## src/rtl/instr_fetch_unit.sv

```systemverilog
// -----------------------------------------------------------------------------
// instr_fetch_unit
//   Fetch stage wrapped around an external PC register. Computes the next PC,
//   issues in-order instruction-memory requests (req/gnt), buffers returned
//   words with their PCs in an in-order queue and hands them to decode over a
//   valid/ready handshake. A redirect flushes the queue; responses still in
//   flight for flushed requests are counted in kill_cnt and discarded on return.
//
// Optional feature macro: IFU_MISALIGN_CHECK_EN
//   defined   : a redirect to a target with [1:0] != 0 enqueues a single fault
//               entry (instr = 32'h00000013) and fetching stops until the next
//               redirect.
//   undefined : the low two bits of the redirect target are forced to zero and
//               o_if_fault is always 0.
//
// Ports
//   clk, a_reset_n              clock, synchronous active-low reset
//   i_pc / o_next_pc            PC register output / PC register input
//   i_redirect, i_redirect_pc   one-cycle redirect pulse and its target
//   o_imem_req, o_imem_addr,
//   i_imem_gnt                  request channel (address = i_pc)
//   i_imem_rvalid, i_imem_rdata in-order response channel
//   o_if_valid, o_if_instr,
//   o_if_pc, o_if_fault,
//   i_id_ready                  decode handshake on the queue head
// -----------------------------------------------------------------------------

module instr_fetch_unit_chk (
   input logic clk,
   input logic a_reset_n,
   input logic rvalid,
   input logic has_unfilled,
   input logic has_kill
);
   // Every response must belong to either a queued request or a killed one.
   orphan_rvalid: assert property (@(posedge clk) disable iff (!a_reset_n)
                                   rvalid |-> (has_unfilled || has_kill));
endmodule

module instr_fetch_unit #(
   parameter int               WIDTH      = 32,
   parameter logic [WIDTH-1:0] RESET_PC   = {WIDTH{1'b0}},
   parameter int               FIFO_DEPTH = 4
) (
   input  logic             clk,
   input  logic             a_reset_n,
   input  logic [WIDTH-1:0] i_pc,
   output logic [WIDTH-1:0] o_next_pc,
   input  logic             i_redirect,
   input  logic [WIDTH-1:0] i_redirect_pc,
   output logic             o_imem_req,
   output logic [WIDTH-1:0] o_imem_addr,
   input  logic             i_imem_gnt,
   input  logic             i_imem_rvalid,
   input  logic [31:0]      i_imem_rdata,
   output logic             o_if_valid,
   output logic [31:0]      o_if_instr,
   output logic [WIDTH-1:0] o_if_pc,
   output logic             o_if_fault,
   input  logic             i_id_ready
);

`ifdef IFU_MISALIGN_CHECK_EN
   localparam bit MISALIGN_CHECK = 1'b1;
`else
   localparam bit MISALIGN_CHECK = 1'b0;
`endif

   localparam int              PTR_W = $clog2(FIFO_DEPTH);
   // Pointers carry one wrap bit so that full and empty are distinguishable.
   localparam int              CNT_W = PTR_W + 1;
   localparam logic [31:0]     NOP   = 32'h0000_0013;
   localparam logic [PTR_W-1:0] IDX0 = {PTR_W{1'b0}};

   logic [WIDTH-1:0]      pc_mem    [FIFO_DEPTH];
   logic [31:0]           instr_mem [FIFO_DEPTH];
   logic [FIFO_DEPTH-1:0] filled_vec;
   logic [FIFO_DEPTH-1:0] fault_vec;
   logic [CNT_W-1:0]      rd_ptr;
   logic [CNT_W-1:0]      wr_ptr;
   logic [CNT_W-1:0]      fill_ptr;
   logic [CNT_W-1:0]      kill_cnt;
   logic                  halt;

   logic [CNT_W-1:0]      occupancy;
   logic [CNT_W-1:0]      unfilled;
   logic [CNT_W:0]        budget;
   logic [CNT_W-1:0]      kill_next;
   logic                  misaligned;
   logic                  grant;
   logic                  rv_kill;
   logic                  rv_fill;
   logic                  deq;

   wire [PTR_W-1:0] rd_idx   = rd_ptr[PTR_W-1:0];
   wire [PTR_W-1:0] wr_idx   = wr_ptr[PTR_W-1:0];
   wire [PTR_W-1:0] fill_idx = fill_ptr[PTR_W-1:0];

   assign o_imem_addr = i_pc;
   assign o_if_instr  = instr_mem[rd_idx];
   assign o_if_pc     = pc_mem[rd_idx];

   // Queue status, issue decision, response routing and kill bookkeeping.
   always_comb begin
      occupancy  = wr_ptr - rd_ptr;
      unfilled   = wr_ptr - fill_ptr;
      // Killed responses still hold a slot so the queue can never be overrun.
      budget     = {1'b0, occupancy} + {1'b0, kill_cnt};
      misaligned = MISALIGN_CHECK && (i_redirect_pc[1:0] != 2'b00);
      o_imem_req = a_reset_n && !i_redirect && !halt &&
                   (budget < (CNT_W+1)'(FIFO_DEPTH));
      grant      = o_imem_req && i_imem_gnt;
      // Stale responses are always older than anything still queued.
      rv_kill    = i_imem_rvalid && (kill_cnt != {CNT_W{1'b0}});
      rv_fill    = i_imem_rvalid && (kill_cnt == {CNT_W{1'b0}}) &&
                   (unfilled != {CNT_W{1'b0}});
      o_if_valid = (occupancy != {CNT_W{1'b0}}) && filled_vec[rd_idx];
      o_if_fault = MISALIGN_CHECK ? (o_if_valid && fault_vec[rd_idx]) : 1'b0;
      deq        = o_if_valid && i_id_ready;
      // A response arriving in the redirect cycle retires its own entry.
      kill_next  = kill_cnt - CNT_W'(rv_kill) +
                   (i_redirect ? (unfilled - CNT_W'(rv_fill)) : {CNT_W{1'b0}});
   end

   // Next-PC selection: redirect, then sequential advance on grant, else hold.
   always_comb begin
      if (!a_reset_n) begin
         o_next_pc = RESET_PC;
      end else if (i_redirect) begin
         o_next_pc = MISALIGN_CHECK ? i_redirect_pc
                                    : {i_redirect_pc[WIDTH-1:2], 2'b00};
      end else if (grant) begin
         o_next_pc = i_pc + WIDTH'(32'd4);
      end else begin
         o_next_pc = i_pc;
      end
   end

   // Queue storage, pointers, kill counter and misalign halt flag.
   always_ff @(posedge clk) begin
      if (!a_reset_n) begin
         for (int i = 0; i < FIFO_DEPTH; i++) begin
            pc_mem[i]    <= {WIDTH{1'b0}};
            instr_mem[i] <= 32'h0000_0000;
         end
         filled_vec <= {FIFO_DEPTH{1'b0}};
         fault_vec  <= {FIFO_DEPTH{1'b0}};
         rd_ptr     <= {CNT_W{1'b0}};
         wr_ptr     <= {CNT_W{1'b0}};
         fill_ptr   <= {CNT_W{1'b0}};
         kill_cnt   <= {CNT_W{1'b0}};
         halt       <= 1'b0;
      end else if (i_redirect) begin
         rd_ptr   <= {CNT_W{1'b0}};
         kill_cnt <= kill_next;
         halt     <= misaligned;
         if (misaligned) begin
            pc_mem[IDX0]     <= i_redirect_pc;
            instr_mem[IDX0]  <= NOP;
            filled_vec[IDX0] <= 1'b1;
            fault_vec[IDX0]  <= 1'b1;
            wr_ptr           <= CNT_W'(1'b1);
            fill_ptr         <= CNT_W'(1'b1);
         end else begin
            wr_ptr   <= {CNT_W{1'b0}};
            fill_ptr <= {CNT_W{1'b0}};
         end
      end else begin
         kill_cnt <= kill_next;
         if (grant) begin
            pc_mem[wr_idx]     <= i_pc;
            filled_vec[wr_idx] <= 1'b0;
            fault_vec[wr_idx]  <= 1'b0;
            wr_ptr             <= wr_ptr + CNT_W'(1'b1);
         end
         if (rv_fill) begin
            instr_mem[fill_idx]  <= i_imem_rdata;
            filled_vec[fill_idx] <= 1'b1;
            fill_ptr             <= fill_ptr + CNT_W'(1'b1);
         end
         if (deq) begin
            rd_ptr <= rd_ptr + CNT_W'(1'b1);
         end
      end
   end

   instr_fetch_unit_chk u_chk (
      .clk          (clk),
      .a_reset_n    (a_reset_n),
      .rvalid       (i_imem_rvalid),
      .has_unfilled (unfilled != {CNT_W{1'b0}}),
      .has_kill     (kill_cnt != {CNT_W{1'b0}})
   );

endmodule

```

## config.mk

```make
export PLATFORM = ihp-sg13g2
export DESIGN_NAME = instr_fetch_unit
export DESIGN_NICKNAME = d
export VERILOG_FILES = /design/src/rtl/instr_fetch_unit.sv
export SDC_FILE = /design/constraint.sdc
export NUM_CORES = 1
export LEC_CHECK = 0
export ABC_CLOCK_PERIOD_IN_PS = 2100
export BUFFER_PORTS_ARGS = -buffer_cell sg13g2_buf_2
export CAP_MARGIN = 20
export CORE_MARGIN = 20
export CORE_UTILIZATION = 52
export CTS_CLUSTER_SIZE = 4
export DETAILED_ROUTE_END_ITERATION = 16
export GPL_TIMING_DRIVEN = 0
export MAX_ROUTING_LAYER = Metal4
export PLACE_DENSITY = 0.77
export SYNTH_ARGS = -nofsm -noshare
export SYNTH_HDL_FRONTEND = slang
export SYNTH_SLANG_ARGS = --single-unit
```

## constraint.sdc

```tcl
create_clock -name clk -period 2.1 [get_ports clk]
set_clock_uncertainty 0.1 [all_clocks]
set_input_delay 0.105 -clock clk [delete_from_list [all_inputs] [get_ports clk]]
set_output_delay 0.105 -clock clk [all_outputs]
set_load 0.05 [all_outputs]
```

==> impl_metrics.py, run 1 <==
metrics = {
    "run_status": {
        "status": "finished, violations left",
        "violations": "max-fanout violations, negative setup slack",
    },
    "clocking": {
        "cts_buffers": 86,
        "h-tree-depth": 4,
        "cts_tree": "done",
        "clock-sinks": 274,
        "clock_path_buffers": 3,
        "worstSkewPairLatency_ns": 0.40,
        "cts.clk_slew.worst_paths_ns": 0.02,
        "cts_root_buffer": "buf_8",
    },
    "route": {
        "wl_metal4_mm": 5.898,
        "drt-metal2-wl_mm": 38.58,
        "wl_metal3_mm": 30.74,
        "wl_mm": 75.22,
        "vias_per_cell": 6.106,
        "drtIter0Drc": 1139,
        "drcViolationCount": 0,
        "ant_nets": 0,
        "first_pass_iters": 5,
        "routed.top_layer": "Metal4",
        "num_vias": 14320,
        "wl_per_cell_um": 32.08,
    },
    "die": {
        "num_rows": 59,
        "fp.dieW_um": 268.1,
        "die_h_um": 268.1,
        "die_area_mm2": 0.07189,
        "start_util_pct": 53.33,
        "ios": 233,
        "tap_cells": 0,
        "core_area_mm2": 0.05074,
    },
    "timing": {
        "finalCritPeriodShare_pct": 108.7,
        "finalHoldWorstSlack_ns": 0.04564,
        "setup_ws_ns": -0.1828,
        "max_freq_mhz": 438.1,
        "slew_viol_final": 0,
        "finalHoldViolCount": 0,
        "relSlewSlack_pct": 83.35,
        "fanout_violations": 1,
        "min_period_ns": 2.283,
        "rsz0062_at_grt": "true",
        "setup_viol": 25,
        "worstMarginPinSlew_ns": 0.4174,
    },
    "critical_path": {
        "reg2reg_depth": 21,
        "critical_path.max_fanout": 8,
        "critPathMaxStageDelay_ns": 0.20,
        "crit_slowest_cell": "a221oi_1",
        "start_kind": "flop",
        "end_kind": "output port",
        "critical_path_class": "flop to output port",
        "crit_arrival_ns": 2.08,
        "worstPathCellList": "buf_8, nor2b_2, o21ai_1, a221oi_1, o21ai_1, buf_2, buf_8, buf_16, buf_16, buf_16, nor2_2, buf_2, xnor2_1, a21oi_2, buf_8",
        "cp.required_ns": 1.89,
    },
    "power": {
        "p_leak_nw": 1146,
        "power_density_mw_per_mm2": 442.5,
        "vdd.ir_drop.worst_v": 0.01473,
    },
    "placed_design": {
        "io_buffer_count": 199,
        "hpwl_mm": 51.37,
        "gp_congestion": 0.6988,
        "placed_area_mm2": 0.03163,
        "dp_cells": 2127,
    },
    "grt": {
        "grt_max_degree": 17,
        "grt_pass1_vias": 14250,
        "grt_overflow_total": 0,
        "track_usage_pct": 18.08,
        "grt_pass1_wl_mm": 108.8,
        "grt_antenna_before_repair": 0,
    },
    "logic_synthesis": {
        "synth_comb_area_leader": "simple AND/OR/NAND/NOR gates",
        "synthXorXnorAreaFrac_pct": 2.307,
        "synth_mux_area_share_pct": 9.287,
        "synth_area_mm2": 0.02706,
        "avgSynthCellArea_um2": 17.49,
        "synth_cell_types": 41,
        "synth_compound_area_share_pct": 11.79,
        "synth-simple-area-share_pct": 14.74,
        "ys_ff_latch": 274,
        "ys_seq_area_share_pct": 49.61,
        "ys_warn_count": 1,
        "syn_inst": 1547,
    },
    "cells_and_area": {
        "syn2layout_area_growth_pct": 43.66,
        "nFillCells": 1832,
        "fin_area_mm2": 0.03888,
        "finalNonFillerCells": 2345,
        "layout-drive-gt1-share_pct": 22.73,
        "post-route-util_pct": 76.62,
        "nets": 2437,
        "n_antenna_cell": 0,
    },
    "hold_path": {
        "holdPathStages": 5,
        "hp-class": "input pin to flop",
    },
    "job": {
        "cap_violations": 0,
    },
}
-- worst max-delay path, delay by kind of cell (launching register included) --
| kind | cells | cell delay, ns |
|---|---|---|
| buf+inv | 8 | 0.72 |
| xor+xnor | 1 | 0.10 |
| flops | 1 | 0.18 |
| simple gates | 2 | 0.15 |
| compound gates | 4 | 0.52 |
-- layer usage --
metal / global-route usage, % / vias up
Metal5: - / -
Metal1: - / 6786
Metal3: 19.49 / 756
Metal4: 1.407 / 0
Metal2: 32.97 / 6777
-- synth_stat cells (all sizes together) --
library cell / n / area share (%)
and3: 2 / 0.094
mux2: 2 / 0.13
buf: 184 / 9.1
a21o: 1 / 0.047
tiehi: 1 / 0.027
a22oi: 65 / 2.6
dfrbpq: 274 / 50
nor3: 21 / 0.73
nor2b: 4 / 0.17
nand4: 6 / 0.24
nor4: 15 / 0.80
a21oi: 33 / 1.1
nor2: 32 / 0.89
and4: 2 / 0.11
nand2b: 7 / 0.23
a221oi: 3 / 0.16
or4: 7 / 0.38
nand3b: 3 / 0.14
xor2: 8 / 0.43
o21ai: 234 / 7.8
nand3: 51 / 1.7
xnor2: 35 / 1.9
mux4: 65 / 9.2
tielo: 1 / 0.027
or2: 7 / 0.24
and2: 14 / 0.47
nand2: 314 / 8.4
or3: 2 / 0.094
inv: 154 / 3.1
-- final cells by class --
| cell class | count | area, µm² | area share, % |
|---|---|---|---|
| sequential | 274 | 13430 | 34.55 |
| multi-input combinational | 933 | 10600 | 27.26 |
| timing repair buffer | 433 | 5224 | 13.44 |
| clock buffer | 97 | 4378 | 11.26 |
| buffer | 178 | 2400 | 6.174 |
| tie | 275 | 1996 | 5.134 |
| inverter | 154 | 840.1 | 2.161 |
| clock inverter | 1 | 7.258 | 0.01867 |
-- what timing repair did --
action | 4_1_cts | 5_1_grt
hold buffers | 68 | 0
resized for setup | 131 | 121
pin swaps | 27 | 33
setup buffers | 34 | 27
setup endpoints to repair | 312 | 264
endpoints found under the hold margin | 263 | 0
-- per-stage QoR --
step	setup slack, ns	TNS, ns	power [mW]
floorplan	0.3196	0	7.730
global placement	0.04359	0	7.988
detailed placement	-0.6361	-92.03	8.032
CTS	-0.09458	-1.103	17.09
global route	-0.3068	-7.079	17.47
finish	-0.1828	-2.717	17.20
-- flip-flops by register name (all words and copies together) (netlist names), named ones only --
| name | count |
|---|---|
| pc_mem | 128 |
| kill_cnt | 3 |
| fill_ptr | 3 |
| wr_ptr | 3 |
| rd_ptr | 3 |
| instr_mem | 128 |
| filled_vec | 4 |
-- logic make-up after synthesis --
| family | after synthesis |
|---|---|
| flip-flops | 274 |
| other | 2 |
| XOR/XNOR | 43 |
| AO/OA/AOI/OAI | 336 |
| AND/OR/NAND/NOR | 487 |
| multiplexers | 67 |
| buffers and inverters | 338 |
-- cells in the final DEF, fill, tap and decap left out, types with 2 or more instances in the layout --
cell type      synthesis  final
nor3_2                 1     11
or3_1                  2      2
nor2_1                30     26
mux4_1                65     65
mux2_1                 2      2
a221oi_1               3      3
nor4_2                 5     12
buf_16                 4    105
nor2b_2                3      3
nand3_1               51     51
xor2_1                 8      8
nor2_2                 2      6
or4_1                  7      7
nand2_2                1      5
buf_2                 15    220
a21oi_2                1     20
tiehi                  1    274
and3_1                 2      2
nand2_1              313    309
nor3_1                20     10
a21oi_1               32     13
dfrbpq_2               0      6
nor4_1                10      3
or2_1                  6      6
dlygate4sd3_1          0     68
buf_1                 95    173
nand3b_1               3      3
buf_4                 21     52
o21ai_1              234    234
nand4_1                6      6
a22oi_1               65     65
xnor2_1               35     35
inv_2                  1      2
dfrbpq_1             274    268
buf_8                 49     90
and4_1                 2      2
inv_1                153    153
and2_1                14     14
nand2b_1               7      7
-- path summary, 6_finish.rpt --
check	end	start	slack, ns
setup reg to reg	pc_mem[3][2]	wr_ptr[0]	-0.13
hold / removal	pc_mem[2][26]	a_reset_n	0.05
hold reg to reg	pc_mem[1][27]	pc_mem[1][27]	0.19
setup / recovery	o_next_pc[3]	wr_ptr[0]	-0.18
-- where the power goes --
part	internal (mW)	switching (mW)
Sequential	7.14	0.0180
Combinational	0.414	0.635
Clock	6.64	2.35
No activity file was read; power rests on OpenSTA's default activity.
==> inputs of run 2 (changes only) <==
Settings changed: ABC_CLOCK_PERIOD_IN_PS 2100 to 2900, CELL_PAD_IN_SITES_DETAIL_PLACEMENT from default to 1, CELL_PAD_IN_SITES_GLOBAL_PLACEMENT from default to 1, CORE_UTILIZATION 52 to 50, PLACE_DENSITY 0.77 to 0.89.
Clock period 2.1 ns to 2.9 ns, I/O delays scaled along.
==> run 2 against run 1 <==
  * The flow finishes with violations (max-fanout violations)
  * Largest power group unchanged
  * Highest routed layer unchanged
  * Setup slack improved by 0.19 ns
  * Global-route usage rose by 7.6 points
  * Clock-buffer cell count is the same
  * First-iteration DRC count rose by 76%
  * Wire length grew 52%
  * Non-clock buffer count fell by 50
  * Die area grew 3.4%
  * Via count grew 19%
  * Utilization fell by 6.0 points
==> impl_metrics.py, run 2 (synthesis results as in run 1) <==
metrics = {
    "run_status": {
        "status": "finished, violations left",
        "violations": "max-fanout violations",
    },
    "route": {
        "drtIter0Drc": 2010,
        "wl_metal4_mm": 17.24,
        "num_vias": 17090,
        "wl_per_cell_um": 49.94,
        "drcViolationCount": 0,
        "vias_per_cell": 7.447,
        "ant_nets": 0,
        "drt-metal2-wl_mm": 55.28,
        "routed.top_layer": "Metal4",
        "wl_mm": 114.6,
        "wl_metal3_mm": 42.10,
        "first_pass_iters": 5,
    },
    "critical_path": {
        "worstReg2RegEnd": "pc_mem[0][6]",
        "timing.rr.start": "kill_cnt[1]",
        "critical_path_class": "flop to flop",
        "cp.required_ns": 3.03,
        "reg2reg_depth": 15,
        "start_kind": "flop",
        "critical_path.max_fanout": 8,
        "rrSetupSlack_ns": 0.01,
        "crit_arrival_ns": 3.02,
        "end_kind": "flop",
    },
    "clocking": {
        "h-tree-depth": 4,
        "cts.clk_slew.worst_paths_ns": 0.02,
        "clock-sinks": 274,
        "worstSkewPairLatency_ns": 0.41,
        "cts_root_buffer": "buf_8",
        "cts_buffers": 86,
        "clock_path_buffers": 3,
        "cts_tree": "done",
    },
    "timing": {
        "worstMarginPinSlew_ns": 0.4792,
        "finalHoldViolCount": 0,
        "tns_ns": 0,
        "min_period_ns": 2.890,
        "max_freq_mhz": 346.1,
        "slew_viol_final": 0,
        "relSlewSlack_pct": 80.89,
        "fanout_violations": 1,
        "finalCritPeriodShare_pct": 99.64,
        "setup_viol": 0,
    },
    "cells_and_area": {
        "final_cell_mix": "nand2_1 (313), dfrbpq_1 (274), tiehi (274)",
        "top_regs": "instr_mem x128, pc_mem x128, filled_vec x4",
        "syn2layout_area_growth_pct": 37.53,
        "final_common_cell": "nand2_1",
        "n_antenna_cell": 0,
        "layout-drive-gt1-share_pct": 18.00,
        "nets": 2387,
    },
    "placed_design": {
        "gp_congestion": 0.6276,
        "hpwl_mm": 57.23,
        "io_buffer_count": 199,
    },
    "power": {
        "vdd.ir_drop.worst_v": 0.007294,
        "fin_total_pwr_mw": 12.80,
        "power_density_mw_per_mm2": 343.9,
        "p_leak_nw": 1012,
    },
    "die": {
        "core_area_mm2": 0.05269,
        "fp.dieW_um": 272.6,
        "die_area_mm2": 0.07434,
        "num_rows": 60,
        "ios": 233,
        "start_util_pct": 51.36,
        "tap_cells": 0,
        "die_h_um": 272.6,
    },
    "hold_path": {
        "hold_end": "instr_mem[3][0]",
        "hp-class": "input pin to flop",
        "hold_path.startpoint": "a_reset_n",
        "holdPathStages": 5,
    },
    "grt": {
        "grt_overflow_total": 0,
        "grt_pass1_wl_mm": 151.1,
        "grt_antenna_before_repair": 1,
        "grt_pass1_vias": 16300,
        "track_usage_pct": 25.70,
        "grt_max_degree": 17,
    },
    "job": {
        "cap_violations": 0,
    },
}
-- run 2: cell types whose count changed in the layout (fill, tap and decap cells not counted), moves of 18 or more --
cell | previous run | this run
buf_4 | 52 | 28
a21oi_1 | 13 | 31
buf_1 | 173 | 200
buf_8 | 90 | 51
a21oi_2 | 20 | 2
-- run 2: timing repair --
item                                    in CTS  in global routing
setup buffers                                1                  3
gates resized for setup                      6                 14
hold endpoints to repair                   250                  0
pin swaps                                    2                  2
endpoints found under the setup margin      19                 33
hold buffers                                66                  0
-- run 2: worst max path at each step --
stage               cells past startpoint             to         from
floorplan                              12  o_next_pc[26]      i_pc[6]
global placement                       10  o_next_pc[19]    a_reset_n
detailed placement                     16   o_next_pc[2]    a_reset_n
CTS                                    15  o_next_pc[10]  kill_cnt[1]
global route                           11  o_next_pc[19]  kill_cnt[1]
finish                                 15   pc_mem[0][6]  kill_cnt[1]
-- run 2: per-layer routing --
metal	GRT usage, %	vias to the layer above
Metal2	48.09	8613
Metal3	24.44	1819
Metal4	4.896	0
Metal1	-	6658
Metal5	-	-
-- run 2: cell type report --
| cell class | count | area (µm²) |
|---|---|---|
| Fill cell | 3159 | 15470 |
| Sequential cell | 274 | 13420 |
| Multi-Input combinational cell | 933 | 10340 |
| Clock buffer | 97 | 4378 |
| Timing Repair Buffer | 377 | 3761 |
| Buffer | 184 | 2468 |
| Tie cell | 275 | 1996 |
| Inverter | 154 | 840.1 |
| Clock inverter | 1 | 7.258 |
-- run 2: worst max-delay path, stage by stage, from the launching register on --
cell,delay [ns]
dfrbpq_1,0.21
buf_16,0.10
buf_2,0.13
a21oi_1,0.13
o21ai_1,0.13
a221oi_1,0.25
o21ai_1,0.10
buf_2,0.12
buf_1,0.10
nor4_2,0.19
buf_8,0.14
buf_1,0.33
buf_8,0.18
buf_1,0.26
nand2_1,0.11
o21ai_1,0.11
-- run 2: stage by stage --
| stage | area, µm² | hold WS [ns] | worst slack [ns] | std cells | util, % |
|---|---|---|---|---|---|
| 2_1_floorplan | 29040 | 0.1406 | 1.059 | 1820 | - |
| 3_3_place_gp | 30850 | 0.1858 | 0.8000 | 2019 | 58.55 |
| 3_5_place_dp | 31630 | 0.1902 | 0.07322 | 2127 | 60.03 |
| 4_1_cts | 37120 | 0.001504 | 0.02934 | 2292 | 70.45 |
| 5_1_grt | 37220 | 0.02573 | -0.06179 | 2295 | 70.63 |
| 6_report | 37220 | 0.03168 | 0.01039 | 2295 | 70.63 |
-- run 2: report_power, final --
group,switching [mW],internal [mW]
Combinational,0.517,0.244
Clock,2.03,4.82
Sequential,0.0181,5.17
Total,2.56,10.2
==> inputs of run 3 (changes only) <==
Settings changed: ABC_CLOCK_PERIOD_IN_PS 2900 to 3500.
Clock period 2.9 ns to 3.5 ns, I/O delays scaled along.
==> run 3 against run 2 <==
  * The run still ends with max-fanout violations unresolved
  * Sequential cell count stayed put
  * Cell area is 0.39% lower
  * Global-route usage is 0.17 points higher
  * Worst hold slack better by 0.015 ns
  * Combinational power is 20% lower
  * Largest power group unchanged
  * Highest routed layer unchanged
==> impl_metrics.py, run 3 (synthesis results as in run 1) <==
metrics = {
    "grt": {
        "grt_pass1_wl_mm": 151.3,
        "grt_overflow_total": 0,
        "grt_antenna_before_repair": 1,
        "grt_max_degree": 17,
        "track_usage_pct": 25.87,
        "grt_pass1_vias": 16110,
    },
    "clocking": {
        "worstSkewPairLatency_ns": 0.41,
        "clock-sinks": 274,
        "cts_root_buffer": "buf_8",
        "h-tree-depth": 4,
        "cts.clk_slew.worst_paths_ns": 0.02,
        "cts_tree": "done",
        "clock_path_buffers": 3,
        "cts_resized": 0,
        "cts_buffers": 86,
    },
    "timing": {
        "min_period_ns": 3.350,
        "worstMarginPinSlew_ns": 0.4924,
        "finalHoldViolCount": 0,
        "finalCritPeriodShare_pct": 95.73,
        "finalHoldWorstSlack_ns": 0.04680,
        "relSlewSlack_pct": 80.36,
        "fanout_violations": 1,
        "setup_viol": 0,
        "max_freq_mhz": 298.5,
        "rsz0062_at_grt": "false",
        "tns_ns": 0,
        "slew_viol_final": 0,
    },
    "run_status": {
        "status": "finished, violations left",
        "violations": "max-fanout violations",
    },
    "critical_path": {
        "cp.required_ns": 3.22,
        "critical_path_class": "input pin to output port",
        "end_kind": "output port",
        "critical_path.max_fanout": 8,
        "crit_arrival_ns": 3.08,
        "start_kind": "input pin",
    },
    "power": {
        "vdd.ir_drop.worst_v": 0.008472,
        "fin_total_pwr_mw": 10.54,
        "power_density_mw_per_mm2": 284.4,
        "p_leak_nw": 1010,
    },
    "cells_and_area": {
        "layout-drive-gt1-share_pct": 17.51,
        "finalNonFillerCells": 2290,
        "syn2layout_area_growth_pct": 36.98,
        "top_regs": "instr_mem x128, pc_mem x128, filled_vec x4",
        "final_cell_mix": "nand2_1 (313), dfrbpq_1 (274), tiehi (274)",
        "nets": 2382,
        "n_antenna_cell": 0,
        "regArea_mm2": 0.01342,
        "final_common_cell": "nand2_1",
        "multi_input_area_mm2": 0.01032,
        "nFillCells": 3190,
    },
    "die": {
        "core_area_mm2": 0.05269,
        "ios": 233,
        "die_h_um": 272.6,
        "tap_cells": 0,
        "die_area_mm2": 0.07434,
        "fp.dieW_um": 272.6,
        "start_util_pct": 51.36,
        "num_rows": 60,
    },
    "route": {
        "vias_per_cell": 7.146,
        "first_pass_iters": 5,
        "num_vias": 16370,
        "wl_mm": 106.9,
        "wl_per_cell_um": 46.70,
        "drtIter0Drc": 1841,
        "ant_nets": 0,
        "drcViolationCount": 0,
    },
    "placed_design": {
        "dp_cells": 2127,
        "hpwl_mm": 57.23,
        "gp_congestion": 0.6276,
        "io_buffer_count": 199,
    },
    "job": {
        "cap_violations": 0,
    },
    "hold_path": {
        "hp-class": "input pin to flop",
    },
}
[run 3: changes by cell type in the layout (fill, tap and decap cells not counted), sizes merged]
cell / before / now
dlygate4sd3: 66 / 64
buf: 592 / 589
[run 3: per-layer routing]
layer,GRT usage [%],vias to the layer above,routed length (µm)
Metal5,-,-,0
Metal4,4.686,0,14550
Metal3,24.30,1461,39570
Metal2,49.02,8243,52830
Metal1,-,6661,-
[run 3: path summary, 6_finish.rpt]
check                                    from          endpoint  slack, ns  cells past startpoint
worst max register to register      wr_ptr[1]  instr_mem[3][18]       0.49                     13
worst min register to register  pc_mem[0][29]     pc_mem[0][29]       0.20                      2
worst max-delay path                a_reset_n      o_next_pc[3]       0.15                     17
worst min-delay path                 i_pc[18]     pc_mem[1][18]       0.05                      4
[run 3: per-stage QoR]
stage,area (µm²),worst slack (ns),utilization (%)
after floorplan,29040,1.599,-
after global placement,30850,1.340,58.55
after detailed placement,31630,0.6132,60.03
after CTS,37060,0.08430,70.34
after global routing,37070,0.06469,70.35
final,37070,0.1495,70.35
[run 3: report_power, final]
part           total [mW]  switching [mW]  internal (mW)
clock                5.63            1.64           3.99
combinational       0.612           0.413          0.198
sequential           4.30          0.0145           4.28
[run 3: final cells by class]
class,count,share of cell area (%)
Timing Repair Buffer,372,9.823
Tie cell,275,5.384
Clock inverter,1,0.01958
Buffer,184,6.657
Clock buffer,97,11.81
Multi-Input combinational cell,933,27.83
Sequential cell,274,36.21
Inverter,154,2.266
[run 3: timing repair]
item	4_1_cts	5_1_grt
hold buffers	64	0
endpoints found under the setup margin	0	7
setup buffers	0	1
hold endpoints to repair	239	0
[run 3: worst max-delay path, cell delays in order]
cell           delay (ns)
dlygate4sd3_1        0.41
buf_8                0.12
nor2b_2              0.10
buf_4                0.10
buf_1                0.33
nand2_1              0.14
a221oi_1             0.16
o21ai_1              0.10
buf_2                0.14
buf_8                0.10
buf_1                0.23
buf_8                0.15
buf_1                0.18
nor2_1               0.19
xnor2_1              0.14
a21oi_1              0.12
buf_2                0.17
